[config.mk]
export PLATFORM = asap7
export DESIGN_NAME = shared_resource_arbiter_flat
export DESIGN_NICKNAME = d
export VERILOG_FILES = /design/src/rtl/shared_resource_arbiter_if.sv /design/src/rtl/shared_resource_arbiter.sv /design/src/flat_wrapper.sv
export SDC_FILE = /design/constraint.sdc
export NUM_CORES = 1
export LEC_CHECK = 0
export BUFFER_PORTS_ARGS = -buffer_cell BUFx4_ASAP7_75t_R
export CELL_PAD_IN_SITES_DETAIL_PLACEMENT = 0
export CELL_PAD_IN_SITES_GLOBAL_PLACEMENT = 1
export CORE_AREA = 3 3 16.3 16.5
export CORNER = TC
export DETAILED_ROUTE_END_ITERATION = 10
export DIE_AREA = 0 0 19.3 19.5
export MAX_ROUTING_LAYER = M5
export PLACE_DENSITY_LB_ADDON = 0.25
export SKIP_LAST_GASP = 1
export SLEW_MARGIN = 10
export SYNTH_ARGS = -nofsm -noshare
export SYNTH_HDL_FRONTEND = slang
export SYNTH_SLANG_ARGS = --single-unit
[constraint.sdc]
# times in ps, capacitances in fF
create_clock -name clk -period 300 [get_ports clk]
set_clock_uncertainty 15 [all_clocks]
set_input_delay 45 -clock clk [delete_from_list [all_inputs] [get_ports clk]]
set_output_delay 45 -clock clk [all_outputs]
set_load 2 [all_outputs]
[src/rtl/shared_resource_arbiter_if.sv]
// Handshake bundle between the two pipelines, the shared
// resource and the arbiter that sits between them.
interface shared_resource_arbiter_if #(
    parameter int DATA_W = 32
);
    logic              req_1;
    logic              req_2;
    logic [DATA_W-1:0] op_data_1;
    logic [DATA_W-1:0] op_data_2;
    logic              flush_1;
    logic              flush_2;
    logic              stall_1;
    logic              stall_2;
    logic              res_start;
    logic [DATA_W-1:0] res_operand;
    logic              res_done;
    logic [DATA_W-1:0] res_result;
    logic              rsp_valid_1;
    logic              rsp_valid_2;
    logic [DATA_W-1:0] rsp_data;
    logic              timeout_err;

    modport master (
        output req_1, req_2,
        output op_data_1, op_data_2,
        output flush_1, flush_2,
        input  stall_1, stall_2,
        input  res_start, res_operand,
        output res_done, res_result,
        input  rsp_valid_1, rsp_valid_2,
        input  rsp_data, timeout_err
    );

    modport slave (
        input  req_1, req_2,
        input  op_data_1, op_data_2,
        input  flush_1, flush_2,
        output stall_1, stall_2,
        output res_start, res_operand,
        input  res_done, res_result,
        output rsp_valid_1, rsp_valid_2,
        output rsp_data, timeout_err
    );
endinterface

[src/rtl/shared_resource_arbiter.sv]
// Round-robin arbiter for one multi-cycle resource shared by two pipelines.
// Optional watchdog enabled with `define ARB_TIMEOUT_EN.
module shared_resource_arbiter #(
    parameter int DATA_W         = 32,
    parameter int TIMEOUT_CYCLES = 64
) (
    input logic                      clk,
    input logic                      reset,
    shared_resource_arbiter_if.slave bus
);
    typedef enum logic [1:0] {
        IDLE,
        BUSY,
        DRAIN
    } state_t;

    state_t            state;
    logic              owner_2;
    logic              ptr_2;
    logic              elig_1;
    logic              elig_2;
    logic              win_2;
    logic              flush_own;
    logic              expired;
    logic [DATA_W-1:0] win_data;

    if (TIMEOUT_CYCLES < 1) begin : g_bad_timeout
        $error("TIMEOUT_CYCLES must be at least 1");
    end

    assign elig_1 = bus.req_1 & ~bus.flush_1 & ~bus.rsp_valid_1;
    assign elig_2 = bus.req_2 & ~bus.flush_2 & ~bus.rsp_valid_2;
    assign bus.stall_1 = elig_1;
    assign bus.stall_2 = elig_2;

    assign win_2     = elig_2 & (~elig_1 | ptr_2);
    assign win_data  = win_2 ? bus.op_data_2 : bus.op_data_1;
    assign flush_own = owner_2 ? bus.flush_2 : bus.flush_1;

`ifdef ARB_TIMEOUT_EN
    localparam int CNT_W = ($clog2(TIMEOUT_CYCLES + 1) > 8) ?
                           $clog2(TIMEOUT_CYCLES + 1) : 8;

    logic [CNT_W-1:0] cnt;
    logic             to_drain;

    assign expired  = (cnt == CNT_W'(TIMEOUT_CYCLES - 1));
    assign to_drain = (state == BUSY) & flush_own &
                      ~bus.res_done & ~expired;

    // Counter is held at zero in IDLE so the first BUSY cycle counts as 0.
    always_ff @(posedge clk or posedge reset) begin
        if (reset) begin
            cnt             <= '0;
            bus.timeout_err <= 1'b0;
        end else begin
            if (state == IDLE || to_drain)
                cnt <= '0;
            else
                cnt <= cnt + 1'b1;
            if (state != IDLE && expired && !bus.res_done)
                bus.timeout_err <= 1'b1;
        end
    end
`else
    assign expired         = 1'b0;
    assign bus.timeout_err = 1'b0;
`endif

    always_ff @(posedge clk or posedge reset) begin
        if (reset) begin
            state           <= IDLE;
            owner_2         <= 1'b0;
            ptr_2           <= 1'b0;
            bus.res_start   <= 1'b0;
            bus.res_operand <= '0;
            bus.rsp_valid_1 <= 1'b0;
            bus.rsp_valid_2 <= 1'b0;
            bus.rsp_data    <= '0;
        end else begin
            bus.res_start   <= 1'b0;
            bus.rsp_valid_1 <= 1'b0;
            bus.rsp_valid_2 <= 1'b0;
            unique case (state)
                IDLE: begin
                    if (elig_1 || elig_2) begin
                        owner_2         <= win_2;
                        bus.res_operand <= win_data;
                        bus.res_start   <= 1'b1;
                        state           <= BUSY;
                    end
                end
                BUSY: begin
                    if (bus.res_done) begin
                        if (!flush_own) begin
                            bus.rsp_data    <= bus.res_result;
                            bus.rsp_valid_1 <= ~owner_2;
                            bus.rsp_valid_2 <= owner_2;
                        end
                        ptr_2 <= ~owner_2;
                        state <= IDLE;
                    end else if (expired) begin
                        ptr_2 <= ~owner_2;
                        state <= IDLE;
                    end else if (flush_own) begin
                        state <= DRAIN;
                    end
                end
                DRAIN: begin
                    if (bus.res_done || expired) begin
                        ptr_2 <= ~owner_2;
                        state <= IDLE;
                    end
                end
                default: state <= IDLE;
            endcase
        end
    end
endmodule
[src/flat_wrapper.sv]
// flat-port wrapper written by rule: the top's interface ports become plain ports
module shared_resource_arbiter_flat 
#(
    parameter int DATA_W         = 32,
    parameter int TIMEOUT_CYCLES = 64
)
  (clk, reset, bus_req_1, bus_req_2, bus_op_data_1, bus_op_data_2, bus_flush_1, bus_flush_2, bus_stall_1, bus_stall_2, bus_res_start, bus_res_operand, bus_res_done, bus_res_result, bus_rsp_valid_1, bus_rsp_valid_2, bus_rsp_data, bus_timeout_err);
  shared_resource_arbiter_if #(.DATA_W(DATA_W)) bus_i ();
  input logic clk;
  input logic reset;
  input wire logic [$bits(bus_i.req_1)-1:0] bus_req_1;
  input wire logic [$bits(bus_i.req_2)-1:0] bus_req_2;
  input wire logic [$bits(bus_i.op_data_1)-1:0] bus_op_data_1;
  input wire logic [$bits(bus_i.op_data_2)-1:0] bus_op_data_2;
  input wire logic [$bits(bus_i.flush_1)-1:0] bus_flush_1;
  input wire logic [$bits(bus_i.flush_2)-1:0] bus_flush_2;
  output wire logic [$bits(bus_i.stall_1)-1:0] bus_stall_1;
  output wire logic [$bits(bus_i.stall_2)-1:0] bus_stall_2;
  output wire logic [$bits(bus_i.res_start)-1:0] bus_res_start;
  output wire logic [$bits(bus_i.res_operand)-1:0] bus_res_operand;
  input wire logic [$bits(bus_i.res_done)-1:0] bus_res_done;
  input wire logic [$bits(bus_i.res_result)-1:0] bus_res_result;
  output wire logic [$bits(bus_i.rsp_valid_1)-1:0] bus_rsp_valid_1;
  output wire logic [$bits(bus_i.rsp_valid_2)-1:0] bus_rsp_valid_2;
  output wire logic [$bits(bus_i.rsp_data)-1:0] bus_rsp_data;
  output wire logic [$bits(bus_i.timeout_err)-1:0] bus_timeout_err;
  assign bus_i.req_1 = bus_req_1;
  assign bus_i.req_2 = bus_req_2;
  assign bus_i.op_data_1 = bus_op_data_1;
  assign bus_i.op_data_2 = bus_op_data_2;
  assign bus_i.flush_1 = bus_flush_1;
  assign bus_i.flush_2 = bus_flush_2;
  assign bus_stall_1 = bus_i.stall_1;
  assign bus_stall_2 = bus_i.stall_2;
  assign bus_res_start = bus_i.res_start;
  assign bus_res_operand = bus_i.res_operand;
  assign bus_i.res_done = bus_res_done;
  assign bus_i.res_result = bus_res_result;
  assign bus_rsp_valid_1 = bus_i.rsp_valid_1;
  assign bus_rsp_valid_2 = bus_i.rsp_valid_2;
  assign bus_rsp_data = bus_i.rsp_data;
  assign bus_timeout_err = bus_i.timeout_err;
  shared_resource_arbiter #(.DATA_W(DATA_W), .TIMEOUT_CYCLES(TIMEOUT_CYCLES)) u_core (.clk(clk), .reset(reset), .bus(bus_i));
endmodule
==> results.md, run 1 <==
* Placer Congestion at 0.5946
* Yosys warns at 1
* Worst Path Arrival at about 320 ps
* Netlist Area Pre-Place at between 60 and 70 um^2
* Clk sinks at approximately 70
* Routed Wire Length at approximately 1900 um
* Final ANT Viol Nets at 0
* DP Cell Count at between 700 and 800
* Post-synthesis compound-gate area fraction at 29.28%
* Die X at between 15 and 20 um
* Simple-gate area share of the yosys netlist at between 10 and 15%
* Worst EP required at 330 ps
* Cell taking the most area after synthesis: DFFASRHQNx1
* Clock buffer depth at 2
* Initial Util at between 30% and 40%
* Max-Cap Viols at 0
* Failing checks: hold timing
* Full die area at around 380 um^2
* # DRC at 0
* Critical-path maximum fanout at 32
* Vias in the first global route at approximately 4700
* Fin cells at 768
* DR vias at about 4700
* Vias/cell at about 6.2
* Synth Instances at approximately 430
* CP endpoint kind: flop
* Clock Latency Late Sink at 63 ps
* Max VDD drop at ~4.2 mV
* Yosys reg bits at 71
* DR iter-0 viols at 81
* Minimum clock period at 287.0 ps
* Fmax at approximately 3500 MHz
* CTS tree: done
* Slew headroom at 52.18%
* Vert. Die Dim at just under 20 um
* Status: complete, but fails checks
* Leak pwr at approximately 0.062 uW
* Worst-margin pin slew at about 150 ps
* First-pass DRT Iterations at 4
* Synthesized-area fraction occupied by adder cells at 0%
* Setup crit start kind: flop
* Clock root buffer: BUFx4
* Final worst slack at ~13 ps
* WS Path Type: flop to flop
* Routed WL per cell at around 2.4 um
* Hold WC Path Type: primary input to asynchronous set/reset pin
* First-pass GRT wire length at 2783 um
* HPWL after DPL at ~1400 um
* Max Slew Vio Count at 0
* PD cells at 18690 mW/mm^2
* Share of cells above drive strength 1 at 41.79%
* Pre-CTS WS at 38.43 ps
* Synth cell types at 27
* Reg clk slew, reported paths at 23 ps
* Antenna diode count at 0
* Commonest cells after routing, fill and taps aside: 180 x BUFx4, 106 x INVx1, 71 x DFFASRHQNx1, 71 x TIEHIx1
* Setup tns final at 0 ps
* Row cnt at 49
* # port buffers at around 170
* Ports at approximately 170
* Layout area overhead at 39.27%
* H-tree depth at 3
* Gr usage total at 7.829%
* Min Hold Slack at -2.518 ps
* Largest net degree at the start of global routing at just over 70
* Most common cell after layout, fill and taps aside: BUFx4
* Number of buffers created by CTS at 9
* Core area at roughly 180 um^2
* Tcrit/Tclk final at between 90% and 100%
* Total power at about 1600 uW
* Syn Area/Cell at ~0.14 um^2
* Setup violations, final at 0
* Final Hold Viols at 1
* Top cells by area, synth: DFFASRHQNx1 45%, OA31x2 12%, INVx1 7.7%, AOI21x1 6.4%, OA21x2 5.7%
* RSZ-0062 raised after global routing: false
* Post-synthesis xor/xnor area fraction at 0%
* Top cell type's share of synthesized area at between 40% and 50%
* Nets at between 700 and 800
* Grt total ovfl at 0
* Combinational family with the most area after synthesis: compound AO/OA/AOI/OAI gates
* Sequential fraction of the synthesis area at 44.52%
==> registers in the layout, indices dropped and copies added, names as in the netlist <==
register and count:
u_core.bus.res_operand 32, u_core.bus.rsp_valid_1 1, u_core.state 2, u_core.bus.rsp_data 32, u_core.bus.rsp_valid_2 1, u_core.ptr_2 1
u_core.owner_2 1, u_core.bus.res_start 1
==> timing repair <==
action,CTS,global route
setup buffers,2,0
hold buffers,0,0
setup endpoints to repair,1,0
gates resized for setup,2,0
==> per-layer routing <==
metal / GRT usage (%) / wire, um / vias up / share of wire [%]
M7: - / 0 / - / 0
M6: - / 0 / 0 / 0
M5: 4.473 / 220 / 0 / 12
M4: 2.988 / 198 / 119 / 11
M3: 11.27 / 836 / 293 / 45
M2: 11.02 / 620 / 2498 / 33
M1: - / - / 1825 / -
==> where the power goes <==
part	switching, uW	leakage, uW	internal [uW]	total (uW)
Clock	97.8	0.00215	99.0	197
Combinational	391	0.0464	439	830
Sequential	71.0	0.0133	476	547
Total	560	0.0618	1010	1570
==> critical path, cell delays in order (launching register included) <==
cell	delay (ps)
DFFASRHQNx1	67
INVx2	13
OR3x2	26
BUFx3	25
BUFx3	41
OA21x2	40
OA31x2	26
==> cells by family (layout without fill, tap and decap cells) <==
family	count (synthesis)	in the layout
AOI/OAI and AO/OA	136	136
DFF	71	71
buffers and inverters	147	313
other	2	72
and+or+nand+nor	78	78
==> Yosys cell counts (all sizes together) <==
cell,number
NAND3,1
TIELO,1
AND2,2
TIEHI,1
NAND2,2
OR3,1
INV,110
OR4,1
AO33,1
DFFASRHQN,71
NOR3,1
OAI21,1
AO21,33
AND3,34
OA21,34
AND4,33
BUF,37
AOI21,33
NOR2,3
OA211,1
OA31,32
AO32,1
==> final timing paths <==
| check | depth (start not counted) | slack, ps | to | start |
|---|---|---|---|---|
| max reg2reg | 6 | 13 | u_core.bus.res_operand[31] | u_core.bus.rsp_valid_2 |
| min in group clk | 3 | 9 | u_core.bus.res_operand[14] | bus_op_data_2[14] |
| min | 3 | -3 | u_core.bus.rsp_data[19] | reset |
| min reg2reg | 1 | 42 | u_core.bus.rsp_data[8] | u_core.bus.rsp_data[8] |
| max in group asynchronous | 3 | 218 | u_core.bus.rsp_data[1] | reset |
| max | 6 | 13 | u_core.bus.res_operand[31] | u_core.bus.rsp_valid_2 |
==> per-stage QoR <==
step	hold WS, ps	utilization (%)	instance area (um^2)
2_1_floorplan	41.17	-	63.51
3_5_place_dp	43.35	46.92	82.13
5_1_grt	2.462	48.10	84.18
3_3_place_gp	42.70	46.92	82.13
4_1_cts	6.342	48.10	84.18
6_report	-2.518	48.10	84.18
==> cell type report <==
type,instances,area (um^2)
Clock buffer,14,1.618
Clock inverter,2,0.1458
Fill cell,961,90.85
Inverter,110,4.928
Multi-Input combinational cell,214,25.37
Sequential cell,71,26.91
Tap cell,98,2.858
Tie cell,72,3.149
Timing Repair Buffer,186,19.11
Timing Repair inverter,1,0.08748
Power figures use the tool's default switching activity.
==> inputs of run 2 (changes only) <==
CAP_MARGIN = 10   (was unset)
GPL_TIMING_DRIVEN = 0   (was unset)
==> results.md, run 2 (synthesis results as in run 1) <==
* Setup crit start kind: flop (unchanged)
* First-pass DRT Iterations at 4 (unchanged)
* Reg clk slew, reported paths at 23 ps (about the same)
* Placed cell area at 84.18 um^2 (was 82.13 um^2)
* Sw Share at 34.98% (was 35.59%)
* Share of cells above drive strength 1 at 43.80% (was 41.79%)
* Clock share of power at 13.4% (was 12.5%)
* Min Hold Slack at 5.696 ps (was -2.518 ps)
* FILL cells at 966 (was 961)
* Int Power at 1049 uW (was 1013 uW)
* Critical-path maximum fanout at 8 (was 32)
* WS Path Type: flop to primary output (was flop to flop)
* Max Slew Vio Count at 0 (unchanged)
* Grt total ovfl at 0 (unchanged)
* Max-Cap Viols at 0 (unchanged)
* P_sw at 564.5 uW (was 560.0 uW)
* CTS tree: done (unchanged)
* Comb power frac at 52.7% (about the same)
* Slew headroom at 64.42% (was 52.18%)
* Seq pwr share at 33.8% (was 34.7%)
* Number of buffers created by CTS at 9 (unchanged)
* PD cells at 18680 mW/mm^2 (was 18690 mW/mm^2)
* Worst EP required at 240 ps (was 330 ps)
* Vias/cell at 6.068 (was 6.165)
* Nets at 793 (was 768)
* Fmax at 3498 MHz (was 3485 MHz)
* Core area at 175.0 um^2 (unchanged)
* Clk sinks at 71 (unchanged)
* Total power at 1614 uW (was 1573 uW)
* HPWL after DPL at 1535 um (was 1443 um)
* H-tree depth at 3 (unchanged)
* Worst Path Arrival at 226 ps (was 317 ps)
* Minimum clock period at 285.9 ps (was 287.0 ps)
* Reg area at 26.91 um^2 (unchanged)
* Max VDD drop at 3.661 mV (was 4.159 mV)
* Routed Wire Length at 1875 um (unchanged)
* Placer Congestion at 0.5710 (was 0.5946)
* Row cnt at 49 (unchanged)
* CP endpoint kind: primary output (was flop)
* # DRC at 0 (unchanged)
* RSZ-0062 raised after global routing: false (unchanged)
* # port buffers at 170 (was 171)
* Full die area at 376.4 um^2 (unchanged)
* Gr usage total at 7.832% (was 7.829%)
* Largest regs: u_core.bus.res_operand x32, u_core.bus.rsp_data x32, u_core.state x2 (unchanged)
* Vert. Die Dim at 19.50 um (unchanged)
* Clock root buffer: BUFx4 (unchanged)
* Final Hold Viols at 0 (was 1)
* Layout area overhead at 42.96% (was 39.27%)
* Multi-input gate area at 25.37 um^2 (unchanged)
* Clock Latency Late Sink at 63 ps (about the same)
* DR iter-0 viols at 73 (was 81)
* Final ANT Viol Nets at 0 (unchanged)
* First-pass GRT wire length at 2779 um (was 2783 um)
* Commonest cells after routing, fill and taps aside: 179 x BUFx4, 106 x INVx1, 71 x DFFASRHQNx1, 71 x TIEHIx1 (was 180 x BUFx4, 106 x INVx1, 71 x DFFASRHQNx1, 71 x TIEHIx1)
* Status: completed (was complete, but fails checks)
* Largest net degree at the start of global routing at 40 (was 72)
* Ports at 173 (unchanged)
* Initial Util at 34.54% (unchanged)
* Hold WC Path Type: primary input to asynchronous set/reset pin (unchanged)
* DR vias at 4806 (was 4735)
* Tcrit/Tclk final at 95.28% (was 95.66%)
* Antenna diode count at 0 (unchanged)
* Leak pwr at 0.06471 uW (was 0.06184 uW)
* Post-route cell area at 86.42 um^2 (was 84.18 um^2)
* Clock buffer depth at 2 (unchanged)
* Routed WL per cell at 2.367 um (was 2.441 um)
* Worst-margin pin slew at 113.8 ps (was 153.0 ps)
* Vias in the first global route at 4802 (was 4748)
* Post-layout util at 49.37% (was 48.10%)
* Die X at 19.30 um (unchanged)
* Most common cell after layout, fill and taps aside: BUFx4 (unchanged)
* Setup violations, final at 0 (unchanged)
[run 2: cell types whose count changed in the layout (fill, tap and decap cells not counted)]
cell    before  now
BUFx2        2   24
BUFx4      180  179
INVx2        3    2
BUFx10       1    3
BUFx24       0    1
BUFx3        9   13
INVx6        1    0
BUFx6f       6    4
[run 2: timing repair]
action,in CTS,in global routing
cloned,0,0
endpoints found under the setup margin,1,1
pin swaps,1,0
hold buffers,1,0
hold endpoints to repair,32,0
setup buffers,2,2
gates resized for setup,0,0
[run 2: final timing paths]
path	startpoint	to	slack, ps	cells after the start
min in group clk	bus_res_done	u_core.state[1]	9	3
worst min-delay path	reset	u_core.bus.res_operand[10]	6	3
worst max register to register	u_core.bus.rsp_valid_2	u_core.bus.res_operand[29]	22	7
worst min register to register	u_core.bus.rsp_data[25]	u_core.bus.rsp_data[25]	42	1
max in group asynchronous	reset	u_core.state[1]	174	4
worst max-delay path	u_core.bus.rsp_valid_2	bus_stall_2	14	4
[run 2: area by class of cell]
cell class | instances | share of cell area [%]
Timing Repair Buffer | 176 | 21.07
Inverter | 110 | 5.686
Tap cell | 98 | 3.307
Multi-Input combinational cell | 214 | 29.36
Clock inverter | 1 | 0.08436
Tie cell | 72 | 3.644
Clock buffer | 14 | 2.176
Buffer | 36 | 3.526
Sequential cell | 71 | 31.15
[run 2: worst max-delay path: stages (launching register included)]
cell and delay, ps:
DFFASRHQNx1 65, INVx2 11, OR3x2 41, INVx4 15, BUFx4 28
[run 2: per-layer routing]
metal  GRT usage [%]  up-vias  wire [um]
M5             4.588        0        218
M2             10.89     2504        623
M7                 -        -          0
M1                 -     1873          -
M3             11.15      303        819
M4             3.186      126        213
M6                 -        0          0
[run 2: metrics by stage]
step / setup slack, ps / std cells / setup TNS (ps)
final: 14.15 / 792 / 0
after global routing: 2.920 / 792 / 0
after CTS: 6.736 / 790 / 0
after detailed placement: 35.42 / 773 / 0
after global placement: -31.35 / 772 / -1911
after floorplan: 56.66 / 504 / 0
[run 2: power by group through the flow]
| stage | logic, uW | clock network, uW | registers, uW |
|---|---|---|---|
| 6_report | 851 | 217 | 546 |
| 5_1_grt | 901 | 230 | 555 |
| 4_1_cts | 869 | 222 | 548 |
| 3_5_place_dp | 866 | 0 | 557 |
| 3_3_place_gp | 859 | 0 | 556 |
| 2_1_floorplan | 537 | 0 | 549 |
==> inputs of run 3 (changes only) <==
clock period = 340 ps   (was 300 ps; I/O delays follow)
==> results.md, run 3 (synthesis results as in run 1) <==
* Setup violations, final at 0 (unchanged)
* Final ANT Viol Nets at 0 (unchanged)
* Worst path slowest cell: DFFASRHQNx1 (unchanged)
* Ports at 173 (unchanged)
* PD cells at 16510 mW/mm^2 (was 18680 mW/mm^2)
* Grt total ovfl at 0 (unchanged)
* Nets at 790 (was 793)
* Row cnt at 49 (unchanged)
* Status: completed (unchanged)
* Int Power at 925.2 uW (was 1049 uW)
* Clock Latency Late Sink at 63 ps (about the same)
* Number of buffers created by CTS at 9 (unchanged)
* Commonest cells after routing, fill and taps aside: 179 x BUFx4, 106 x INVx1, 71 x DFFASRHQNx1, 71 x TIEHIx1 (unchanged)
* Max VDD drop at 3.237 mV (was 3.661 mV)
* Die X at 19.30 um (unchanged)
* Most common cell after layout, fill and taps aside: BUFx4 (unchanged)
* DR iter-0 viols at 60 (was 73)
* Largest net degree at the start of global routing at 40 (unchanged)
* Gr usage total at 7.828% (was 7.832%)
* Setup tns final at 0 ps (unchanged)
* Worst-margin pin slew at 113.8 ps (about the same)
* Worst path max stage delay at 65 ps (about the same)
* # DRC at 0 (unchanged)
* Critical-path maximum fanout at 10 (was 8)
* Clk sinks at 71 (unchanged)
* Crit-path cells: INVx2, OR3x2, INVx4, BUFx6f, BUFx4 (was INVx2, OR3x2, INVx4, BUFx4)
* Layout area overhead at 42.62% (was 42.96%)
* First-pass GRT wire length at 2778 um (was 2779 um)
* # port buffers at 170 (unchanged)
* Minimum clock period at roughly 330 ps
* DR vias at 4802 (was 4806)
* CP endpoint kind: primary output (unchanged)
* Vias/cell at 6.086 (was 6.068)
* Sw Share at 35.00% (was 34.98%)
* Fmax at around 3100 MHz
* Setup crit start kind: flop (unchanged)
* Max-Cap Viols at 0 (unchanged)
* Comb power frac at 52.7% (about the same)
* Seq pwr share at 33.9% (was 33.8%)
* Largest regs: u_core.bus.res_operand x32, u_core.bus.rsp_data x32, u_core.state x2 (unchanged)
* First-pass DRT Iterations at 4 (unchanged)
* H-tree depth at 3 (unchanged)
* Clock buffer depth at 2 (unchanged)
* Reg clk slew, reported paths at 23 ps (about the same)
* Post-layout util at 49.25% (was 49.37%)
* Placer Congestion at 0.5710 (unchanged)
* Initial Util at 34.54% (unchanged)
* HPWL after DPL at 1535 um (unchanged)
* Antenna diode count at 0 (unchanged)
* Leak pwr at 0.06445 uW (was 0.06471 uW)
* Clock root buffer: BUFx4 (unchanged)
* Vias in the first global route at 4797 (was 4802)
* Total power at 1424 uW (was 1614 uW)
* Hold WC Path Type: primary input to asynchronous set/reset pin (unchanged)
* Routed WL per cell at 2.376 um (was 2.367 um)
* Max Slew Vio Count at 0 (unchanged)
* P_sw at 498.3 uW (was 564.5 uW)
* Slew headroom at 64.43% (was 64.42%)
* WS Path Type: flop to primary output (unchanged)
* Vert. Die Dim at 19.50 um (unchanged)
* Reg2Reg Depth at 6 (was 7)
* Clock share of power at 13.5% (was 13.4%)
* Routed Wire Length at 1875 um (unchanged)
* RSZ-0062 raised after global routing: false (unchanged)
* Final Hold Viols at 0 (unchanged)
* Worst EP required at 274 ps (was 240 ps)
* Tcrit/Tclk final at between 90% and 100%
* Worst Path Arrival at 259 ps (was 226 ps)
* CTS tree: done (unchanged)
* Full die area at 376.4 um^2 (unchanged)
* Core area at 175.0 um^2 (unchanged)
* Share of cells above drive strength 1 at 43.56% (was 43.80%)
## run 3: changes by cell type in the layout (fill, tap and decap cells not counted)
cell,delta
BUFx3,-4
BUFx6f,+1
## run 3: worst max-delay path: cells and delay by family (launching register included)
| kind | cells | cell delay [ps] |
|---|---|---|
| DFF | 1 | 65 |
| and+or+nand+nor | 1 | 46 |
| buffers and inverters | 4 | 80 |
## run 3: worst paths after layout
kind | startpoint | slack (ps) | endpoint
max | u_core.bus.rsp_valid_2 | 15 | bus_stall_2
max reg2reg | u_core.bus.rsp_valid_2 | 75 | u_core.bus.res_operand[29]
min in group clk | bus_res_done | 15 | u_core.state[1]
min | reset | 12 | u_core.bus.res_operand[10]
max in group asynchronous | reset | 209 | u_core.state[1]
min reg2reg | u_core.bus.rsp_data[25] | 42 | u_core.bus.rsp_data[25]
## run 3: area by class of cell
class                   count  area [um^2]
fillers                   963        88.82
flip-flops and latches     71        26.91
multi-input cells         214        25.37
repair buffers            172        17.86
inverters                 110        4.913
plain buffers              37        3.193
tie cells                  72        3.149
well taps                  98        2.858
clock buffers              14        1.881
clock inverters             1      0.07290
## run 3: per-layer routing
metal | vias up | part of all wire [%] | GRT usage [%] | wire, um
M6 | 0 | 0 | - | 0
M4 | 127 | 11 | 3.186 | 208
M1 | 1867 | - | - | -
M7 | - | 0 | - | 0
M2 | 2519 | 34 | 10.87 | 629
M5 | 0 | 12 | 4.588 | 219
M3 | 289 | 44 | 11.15 | 818
## run 3: stage by stage
| stage | std cells | hold WS [ps] | worst slack (ps) | area [um^2] |
|---|---|---|---|---|
| 3_3_place_gp | 772 | 42.68 | 2.648 | 83.72 |
| 5_1_grt | 789 | 9.848 | 0.8438 | 86.21 |
| 4_1_cts | 789 | 11.39 | 12.78 | 86.21 |
| 3_5_place_dp | 773 | 43.08 | 69.42 | 84.18 |
| 6_report | 789 | 11.71 | 14.64 | 86.21 |
| 2_1_floorplan | 504 | 41.17 | 90.66 | 63.51 |
## run 3: what timing repair did
action	CTS	global route
gates resized for setup	0	0
hold endpoints to repair	18	0
setup buffers	0	0
hold buffers	1	0
## run 3: power by group through the flow
stage / Combinational [uW] / Clock [uW] / Sequential (uW)
after floorplan: 474 / 0 / 484
after global placement: 758 / 0 / 491
after detailed placement: 764 / 0 / 492
after CTS: 766 / 196 / 483
after global routing: 794 / 203 / 489
final: 750 / 192 / 482
